--- config.mk ---
export PLATFORM = asap7
export DESIGN_NAME = alu_share_arbiter
export DESIGN_NICKNAME = d
export VERILOG_FILES = /design/src/rtl/alu_share_arbiter.sv
export SDC_FILE = /design/constraint.sdc
export NUM_CORES = 1
export LEC_CHECK = 0
export BUFFER_PORTS_ARGS = -buffer_cell BUFx2_ASAP7_75t_R
export CAP_MARGIN = 0
export CORE_MARGIN = 1
export CORE_UTILIZATION = 40
export CORNER = WC
export CTS_BUF_LIST = BUFx16f_ASAP7_75t_R
export DETAILED_ROUTE_END_ITERATION = 12
export MAX_ROUTING_LAYER = M5
export PLACE_DENSITY = 0.76
export SYNTH_ARGS = -nofsm -noshare
export SYNTH_HDL_FRONTEND = slang
export SYNTH_SLANG_ARGS = --single-unit
--- constraint.sdc ---
# times in ps, capacitances in fF
create_clock -name clk -period 370 [get_ports clk]
set_input_delay 0 -clock clk [delete_from_list [all_inputs] [get_ports clk]]
set_output_delay 0 -clock clk [all_outputs]
set_load 0.5 [all_outputs]
--- src/rtl/alu_share_arbiter.sv ---
`default_nettype none
// ============================================================================
// Module      : alu_share_arbiter
// Description : Two-requester arbiter that shares one combinational ALU via
//               an IDLE/EXEC/RESP handshake. Optional macro ALU_ARB_RR_EN
//               enables round-robin contention resolution (default: req 0 wins).
// Revision    : 1.0 - initial release
// ============================================================================
module alu_share_arbiter #(
  parameter int WIDTH = 32
) (
  input  logic             clk,
  input  logic             rst_n,
  input  logic [1:0]       req_valid,
  output logic [1:0]       req_ready,
  input  logic [2:0]       req0_ctl,
  input  logic [2:0]       req1_ctl,
  input  logic [WIDTH-1:0] req0_a,
  input  logic [WIDTH-1:0] req0_b,
  input  logic [WIDTH-1:0] req1_a,
  input  logic [WIDTH-1:0] req1_b,
  output logic [2:0]       alu_ctl,
  output logic [WIDTH-1:0] alu_a,
  output logic [WIDTH-1:0] alu_b,
  input  logic [WIDTH-1:0] alu_y,
  input  logic             alu_zero,
  output logic [1:0]       rsp_valid,
  input  logic [1:0]       rsp_ready,
  output logic [WIDTH-1:0] rsp_data,
  output logic             rsp_zero,
  output logic             busy
);

  localparam logic [1:0] c_idle = 2'd0;
  localparam logic [1:0] c_exec = 2'd1;
  localparam logic [1:0] c_resp = 2'd2;
  localparam logic [2:0] c_ctl_rst = 3'b010;

  logic [1:0]       r_state;
  logic             r_winner;
  logic [2:0]       r_alu_ctl;
  logic [WIDTH-1:0] r_alu_a;
  logic [WIDTH-1:0] r_alu_b;
  logic [1:0]       r_rsp_valid;
  logic [WIDTH-1:0] r_rsp_data;
  logic             r_rsp_zero;

  logic w_ptr;
  logic w_grant;
  logic w_accept;
  logic w_rsp_done;

`ifdef ALU_ARB_RR_EN
  logic r_ptr;

  // After each served response, the requester that was not served gets priority.
  always_ff @(posedge clk or negedge rst_n) begin
    if (!rst_n) begin
      r_ptr <= 1'b0;
    end else if (w_rsp_done) begin
      r_ptr <= ~r_winner;
    end
  end

  assign w_ptr = r_ptr;
`else
  assign w_ptr = 1'b0;
`endif

  always_comb begin
    w_grant = 1'b0;
    case (req_valid)
      2'b10:   w_grant = 1'b1;
      2'b11:   w_grant = w_ptr;
      default: w_grant = 1'b0;
    endcase
  end

  assign w_accept   = (r_state == c_idle) && (req_valid != 2'b00);
  assign w_rsp_done = (r_state == c_resp) && rsp_ready[r_winner];
  assign req_ready  = w_accept ? (w_grant ? 2'b10 : 2'b01) : 2'b00;

  always_ff @(posedge clk or negedge rst_n) begin
    if (!rst_n) begin
      r_state     <= c_idle;
      r_winner    <= 1'b0;
      r_alu_ctl   <= c_ctl_rst;
      r_alu_a     <= '0;
      r_alu_b     <= '0;
      r_rsp_valid <= 2'b00;
      r_rsp_data  <= '0;
      r_rsp_zero  <= 1'b0;
    end else begin
      case (r_state)
        c_idle: begin
          if (w_accept) begin
            r_state   <= c_exec;
            r_winner  <= w_grant;
            r_alu_ctl <= w_grant ? req1_ctl : req0_ctl;
            r_alu_a   <= w_grant ? req1_a   : req0_a;
            r_alu_b   <= w_grant ? req1_b   : req0_b;
          end
        end
        c_exec: begin
          r_rsp_data  <= alu_y;
          r_rsp_zero  <= alu_zero;
          r_rsp_valid <= r_winner ? 2'b10 : 2'b01;
          r_state     <= c_resp;
        end
        c_resp: begin
          if (w_rsp_done) begin
            r_rsp_valid <= 2'b00;
            r_state     <= c_idle;
          end
        end
        default: r_state <= c_idle;
      endcase
    end
  end

  assign alu_ctl   = r_alu_ctl;
  assign alu_a     = r_alu_a;
  assign alu_b     = r_alu_b;
  assign rsp_valid = r_rsp_valid;
  assign rsp_data  = r_rsp_data;
  assign rsp_zero  = r_rsp_zero;
  assign busy      = (r_state != c_idle);

endmodule
`default_nettype wire
After elaboration in Yosys (flattened, before gate mapping)

Cells that the tools add are included.

Register bits after elaboration: 105
Latch bits: 0
Memory bits (writable): 0
Memory bits (read-only): 0
Input port bits: 173
Output and inout bits: 105
Logic and storage cells: 36
Memories kept: 0

$add $sub $neg: 0
$mul: 0
Divide/modulo/power cells: 0
Order comparisons: 1
Equal/unequal tests: 5
Shifts and indexed selects: 0
Mux-type cells: 13
Bitwise operators: 0
Reductions and logical operators: 9

Operator list:

| operator           | number |
|---|---|
| $mux 32            | 2 |
| $mux 2             | 5 |
| $pmux 2 s3         | 1 |
| $reduce_and 2->1   | 3 |
| $reduce_bool 2->1  | 3 |
| $eq 2x2->1 const B | 2 |
| $ne 2x2->1 const B | 2 |
| $pmux 2 s2         | 1 |
| $mux 1             | 3 |
| $mux 3             | 1 |
| $eq 2x1->1 const B | 1 |
| $logic_and 1x1->1  | 2 |
| $logic_not 2->1    | 1 |
| $lt 1x2->1 const B | 1 |

Depth between registers and ports, before layout

Gate-level depths: netlist of the first run.

Depth in word-level cells: 5
Gate-level depth with buffers: 6
Gate-level depth less buffers: 4

Least setup slack after synthesis of the first run

OpenSTA, ideal clock, no wires.

Kind: reg-to-reg
Start: reg r_state[0]
End: reg r_alu_a[17], in the netlist alu_a[17]
Library setup time: 34.0 ps
Arrival time: 314.9 ps
Required time: 336.0 ps
Slack: 21.1 ps
Stages on the path, launching flop included: 6
Buffers on the path: 2
Clock period less this slack: 348.9 ps
Cell sequence: DFFASRHQNx1 -> AND2x2 -> OAI21x1 -> BUFx3 -> BUFx3 -> OA21x2

Cells in the longest elaborated chain, start to end: 3

RTL lines:

| item                                  | RTL line | RTL |
|---|---|---|
| start: declaration                    | 39       | `logic [1:0] r_state;` |
| start signal: assignment              | 85       | `r_state <= c_idle;` |
| start signal: assignment              | 108      | `r_state <= c_resp;` |
| start signal: assignment              | 113      | `r_state <= c_idle;` |
| $logic_not 2->1 (*)                   | 79, 94   |  |
| $logic_and 1x1->1                     | 79       | `assign w_accept = (r_state == c_idle) && (req_valid != 2'b00);` |
| $reduce_and 2->1 (no source line) (*) | --       |  |
| end signal: assignment                | 100      | `r_alu_a <= w_grant ? req1_a : req0_a;` |
| end: declaration                      | 42       | `logic [WIDTH-1:0] r_alu_a;` |

Every way passes the cells marked *; elsewhere a longest branch is shown, timed or not.
A chain may end at the register's enable or synchronous reset.

Worst setup path in the final report of the first run

Start: reg r_state[0]
End: reg r_alu_b[2], in the netlist alu_b[2]

Cells in the longest elaborated chain, start to end: 3

RTL lines:

| item                                  | RTL line | RTL |
|---|---|---|
| $logic_not 2->1 (*)                   | 79, 94   |  |
| $logic_and 1x1->1                     | 79       |  |
| $reduce_and 2->1 (no source line) (*) | --       |  |
| end signal: assignment                | 101      | `r_alu_b <= w_grant ? req1_b : req0_b;` |
| end: declaration                      | 43       | `logic [WIDTH-1:0] r_alu_b;` |

Marks and branches as above.

==> results of run 1 <==
## sequential cells by signal, indices dropped and copies added (netlist names)
| signal | count |
|---|---|
| alu_a | 32 |
| alu_b | 32 |
| rsp_data | 32 |
| alu_ctl | 3 |
| r_state | 2 |
| rsp_valid | 2 |
| r_winner | 1 |
| rsp_zero | 1 |
## layout make-up
type / count / area [um2]
Fill cell: 1048 / 79.99
Clock inverter: 7 / 0.6707
Tie cell: 105 / 4.593
Inverter: 109 / 4.797
Clock buffer: 9 / 2.887
Tap cell: 104 / 3.033
Sequential cell: 105 / 39.80
Timing Repair Buffer: 401 / 29.98
Multi-Input combinational cell: 353 / 32.13
## power by group
group | switching (mW) | internal, mW | total [mW]
Combinational | 0.318 | 0.392 | 0.711
Clock | 0.108 | 0.139 | 0.248
Sequential | 0.0770 | 0.474 | 0.551
Total | 0.503 | 1.01 | 1.51
## cell usage after synthesis
cell type / number
BUFx2: 35
AO21x1: 103
AOI21x1: 3
AND2x2: 4
INVx2: 1
INVx1: 108
BUFx3: 11
OAI21x1: 1
AOI221x1: 1
AND3x1: 102
NAND2x1: 69
DFFASRHQNx1: 105
TIEHIx1: 1
AO32x1: 1
OR2x2: 1
OA21x2: 68
## per-layer routing
layer	wire [um]	GRT usage (%)	vias up
M1	-	-	2807
M2	805	22.72	3641
M3	975	18.82	539
M4	249	3.810	152
M5	145	4.282	0
M6	0	-	0
M7	0	-	-
## stage by stage
stage,power [mW],cell area [um2],utilization [%]
floorplan,1.015,84.83,-
global placement,1.243,106.8,53.96
detailed placement,1.251,106.8,53.96
CTS,1.517,117.8,59.55
global route,1.570,117.9,59.58
finish,1.510,117.9,59.58
## worst max-delay path, cell delays in order, from the launching register on
cell and delay (ps):
DFFASRHQNx1 93, AND2x2 49, OAI21x1 32, BUFx6f 40, BUFx3 44, NAND2x1 23, OA21x2 34
## cells by family (layout without fill, tap and decap cells)
logic type / after synthesis / after routing
AO/OA/AOI/OAI: 177 / 177
AND/OR/NAND/NOR: 176 / 176
buffers and inverters: 155 / 526
flip-flops: 105 / 105
other: 1 / 105
## layout by cell type, fill, tap and decap left out, drive strengths merged, types with 3 or more instances in the layout
cell,netlist,routed
DFFASRHQN,105,105
AND2,4,4
AOI21,3,3
AND3,102,102
AO21,103,103
OA21,68,68
NAND2,69,69
INV,109,116
TIEHI,1,105
BUF,46,410
## path summary, 6_finish.rpt
kind	from	to	slack [ps]	cells past startpoint
setup / recovery	r_state[0]	alu_b[2]	17	6
hold / removal	req0_b[23]	alu_b[23]	2	3
hold reg to reg	rsp_data[22]	rsp_data[22]	102	2
setup reg to reg	r_state[0]	alu_b[2]	17	6
min in group asynchronous	rst_n	alu_b[13]	21	4
max in group asynchronous	rst_n	alu_a[25]	207	5
## what timing repair did
action                                  4_1_cts  5_1_grt
hold buffers                                103        0
hold endpoints to repair                    143        0
endpoints found under the setup margin        0        6
gates resized for setup                       0        2
==> flow_summary.ini, run 1 <==
[cells_and_area]
flow.area_growth_from_synthesis_pct = 46.86
proportion_of_layout_cells_with_a_drive_suffix_above_1_pct = 45.09
insertedDiodeCount = 0
final_cell_count_without_fillers = 1193
layout.nets = 1257

[clock_network]
cts_inserted_buffers = 9
cts_setup_buffers = 0
clockBufferDepth = 2
cts.reportedPaths.clkPinSlew_ps = 19
clock_sinks = 105
ctsRootBufferMaster = BUFx16f
cts_tree = built
htree_num_levels = 3
clk_latency_ps = 67

[synth]
yosysTopAreaCellShare_pct = 49.58
adder_cell_share_of_the_synthesized_area_pct = 0
netlist-cell-type-count = 16
synth.yosys.seq_area_share_pct = 49.58
netlist_top_cells_area = DFFASRHQNx1, AO21x1, AND3x1
netlist.top_cell.by_area = DFFASRHQNx1
synth_xor_area_share_pct = 0
synth.avg_cell_area_um2 = 0.1307
synth_area_um2 = 80.28
netlist_instances = 614
postSynthRegisterBits = 105
synth_simple_gate_area_share_pct = 19.18
yosysWarningCount = 1
synth_comb_area_leader = compound AO/OA/AOI/OAI gates
synth_compound_area_share_pct = 20.85

[detailed_routing]
detail-route-antenna-nets = 0
detailedRoute.firstPassIterationCount = 4
route.vias.total = 7139
residual_drc = 0
drt-total-wl_mm = 2.175
vias_per_std_cell = 5.984
post_drt_wl_per_cell_um = 1.823
drt_first_iter_violations = 195

[min_path]
hp-class = in -> reg

[sta]
worst-slew-pin-transition_ps = 152.5
totalNegativeSetupSlack_ps = 0
finalCritPeriodShare_pct = 95.35
finalHoldViolations = 0
rsz0062_at_grt = no
post-route-min-period_ps = 352.8
slew_viol_final = 0
holdWs_ps = 2.018
timing.clock.skew_ps = 4.985
max_clk_rate_mhz = 2834
final_count_of_negative_setup_slack_endpoints = 0
maxSlewHeadroom_pct = 52.33
post-route-worst-setup-slack_ps = 17.20

[placed_design]
global_placer_s_final_weighted_congestion = 0.5791
io_buffer_count = 277
preCtsSetupSlack_ps = 16.05
number_of_instances_in_the_placed_design = 1074
hpwlAfterDp_mm = 1.560

[global_routing]
grt_pass1_wl_mm = 3.412
vias_in_the_first_global_route = 6921
grt_start_max_net_pins = 57
globalRouteTotalUtil_pct = 13.08
remaining_overflow_grt = 0

[floorplanning]
die_h_um = 16.17
die_w_um = 16.17
design.core.area_um2 = 197.9
die_area_um2 = 261.3
floorplan_row_count = 52
floorplan.initialDensity_pct = 40.57
floorplan.io_pins = 278

[critical_path]
critical_path_class = reg -> reg
timing.critical_path.to_type = register
critical_path_peak_fanout = 11
worst-endpoint-arrival_ps = 387
cp.required_ps = 404
critical_path.startpoint_type = register

[job]
timing.max_cap.violations = 0

[power]
power.ir.vdd_worst_mv = 3.840
powerDensity_nw_per_um2 = 12810
power.static_leakage_nw = 1126

[status]
status = finished clean
Note: power is estimated with default switching activity, not from simulation.
==> run 2, diff against run 1 <==
--- a/config.mk
+++ b/config.mk
@@ -8,12 +8,12 @@
 export BUFFER_PORTS_ARGS = -buffer_cell BUFx2_ASAP7_75t_R
 export CAP_MARGIN = 0
 export CORE_MARGIN = 1
-export CORE_UTILIZATION = 40
+export CORE_UTILIZATION = 49
 export CORNER = WC
 export CTS_BUF_LIST = BUFx16f_ASAP7_75t_R
 export DETAILED_ROUTE_END_ITERATION = 12
 export MAX_ROUTING_LAYER = M5
-export PLACE_DENSITY = 0.76
+export PLACE_DENSITY = 0.89
 export SYNTH_ARGS = -nofsm -noshare
 export SYNTH_HDL_FRONTEND = slang
 export SYNTH_SLANG_ARGS = --single-unit
==> constraint.sdc (replaced) <==
# times in ps, capacitances in fF
create_clock -name clk -period 360 [get_ports clk]
set_input_delay 0 -clock clk [delete_from_list [all_inputs] [get_ports clk]]
set_output_delay 0 -clock clk [all_outputs]
set_load 0.5 [all_outputs]
==> run 2 against run 1 <==
Die area decreased by 16%. Final cell count fell by 2.3%. Sequential power rose by 3%. Largest cell class unchanged. Register-to-register slack got worse by 5 ps. Sequential share of layout area up 0.55 points. First-iteration DRC count is 16% higher. Largest power group unchanged. Clock-buffer cell count did not move. Via count is 2.1% higher. Worst setup slack lost 5.3 ps. Flip-flop and latch count unchanged.
==> flow_summary.ini, run 2 (same netlist as run 1, synthesis figures left out) <==
[detailed_routing]
drt_first_iter_violations = 227
drt-total-wl_mm = 2.203
vias_per_std_cell = 6.251
detailedRoute.firstPassIterationCount = 4
detail-route-antenna-nets = 0
route.vias.total = 7289
residual_drc = 0
post_drt_wl_per_cell_um = 1.889

[critical_path]
critical_path_class = reg -> reg
timing.critical_path.to_type = register
critical_path_peak_fanout = 32
cp.required_ps = 393
rr_endpoint = alu_b[3]
reg2regPathDepth = 5
worst-endpoint-arrival_ps = 381
critical_path.startpoint_type = register
regToRegSetupSlack_ps = 12
reg2reg_from = r_state[0]

[min_path]
hp-class = in -> reg
min_to = alu_a[8]
hold_start = req0_a[8]
worst_hold_path.num_cells = 3

[global_routing]
vias_in_the_first_global_route = 6947
remaining_overflow_grt = 0
globalRouteTotalUtil_pct = 15.70
grt_pass1_wl_mm = 3.335
grt_start_max_net_pins = 51

[clock_network]
clock_sinks = 105
clk_latency_ps = 65
ctsRootBufferMaster = BUFx16f
clockBufferDepth = 2
cts.reportedPaths.clkPinSlew_ps = 17
cts_setup_buffers = 0
cts_inserted_buffers = 9
cts_tree = built
htree_num_levels = 3

[sta]
final_count_of_negative_setup_slack_endpoints = 0
max_clk_rate_mhz = 2872
worst-slew-pin-transition_ps = 179.8
slew_viol_final = 0
holdWs_ps = 1.786
finalCritPeriodShare_pct = 96.71
totalNegativeSetupSlack_ps = 0
maxSlewHeadroom_pct = 43.83
finalHoldViolations = 0
rsz0062_at_grt = no
post-route-min-period_ps = 348.1
timing.clock.skew_ps = 3.678

[cells_and_area]
multi_input_combinational_cell_area_um2 = 32.13
proportion_of_layout_cells_with_a_drive_suffix_above_1_pct = 44.12
flow.area_growth_from_synthesis_pct = 44.50
mostFrequentLayoutCells = BUFx2, INVx1, DFFASRHQNx1, TIEHIx1, AO21x1
layout.cells.most_common = BUFx2
fillers = 775
insertedDiodeCount = 0
seqCellArea_um2 = 39.80
layout.nets = 1241

[placed_design]
io_buffer_count = 277
hpwlAfterDp_mm = 1.577
global_placer_s_final_weighted_congestion = 0.6488

[floorplanning]
die_area_um2 = 219.0
floorplan.initialDensity_pct = 49.64
floorplan.io_pins = 278
floorplan_row_count = 47
die_h_um = 14.80
design.core.area_um2 = 161.7
die_w_um = 14.80

[power]
power.ir.vdd_worst_mv = 4.492
powerDensity_nw_per_um2 = 13220
power.static_leakage_nw = 1101

[job]
timing.max_cap.violations = 0

[status]
status = finished clean
[run 2: layer usage]
metal	vias to the layer above	track usage (%)	wire length, um
M3	651	24.25	1049
M6	0	-	0
M2	3706	25.82	702
M7	-	-	0
M4	158	4.245	301
M5	0	4.900	150
M1	2774	-	-
[run 2: what timing repair did]
item	CTS	global route
hold buffers	87	2
endpoints found under the setup margin	0	1
endpoints found under the hold margin	129	2
gates resized for setup	0	1
[run 2: final cells by class]
class / instances / area share (%)
Timing Repair Buffer: 385 / 24.74
Sequential cell: 105 / 34.31
Multi-Input combinational cell: 353 / 27.70
Tie cell: 105 / 3.959
Clock inverter: 6 / 0.3017
Inverter: 109 / 4.135
Clock buffer: 9 / 2.489
Tap cell: 94 / 2.363
[run 2: critical path, stage by stage, from the launching register on]
cell and delay (ps):
DFFASRHQNx1 91, AND2x2 42, OAI21x1 32, BUFx5 74, NAND2x1 30, OA21x2 35
[run 2: metrics by stage]
stage | std cells | setup slack (ps) | instance area [um2] | power, mW | util, %
6_report | 1166 | 11.85 | 116.0 | 1.533 | 71.73
4_1_cts | 1164 | 7.490 | 115.8 | 1.534 | 71.60
3_5_place_dp | 1062 | 18.38 | 106.2 | 1.280 | 65.68
3_3_place_gp | 1062 | 22.25 | 106.2 | 1.268 | 65.68
5_1_grt | 1166 | 1.619 | 116.0 | 1.588 | 71.73
2_1_floorplan | 718 | 11.11 | 84.83 | 1.043 | -
[run 2: how the worst max path moves through the flow]
stage                from           end  slack [ps]  depth (start not counted)
2_1_floorplan  r_state[0]     alu_a[17]          11                          5
3_3_place_gp   r_state[0]     alu_a[20]          22                          5
3_5_place_dp   r_state[0]      alu_a[8]          18                          5
4_1_cts        r_state[1]  rsp_valid[1]           7                          6
5_1_grt        r_state[0]     alu_a[15]           2                          5
6_report       r_state[0]      alu_b[3]          12                          5
[run 2: power breakdown]
part,internal (mW),switching [mW]
clock network,0.138,0.0986
registers,0.488,0.0820
logic,0.399,0.328
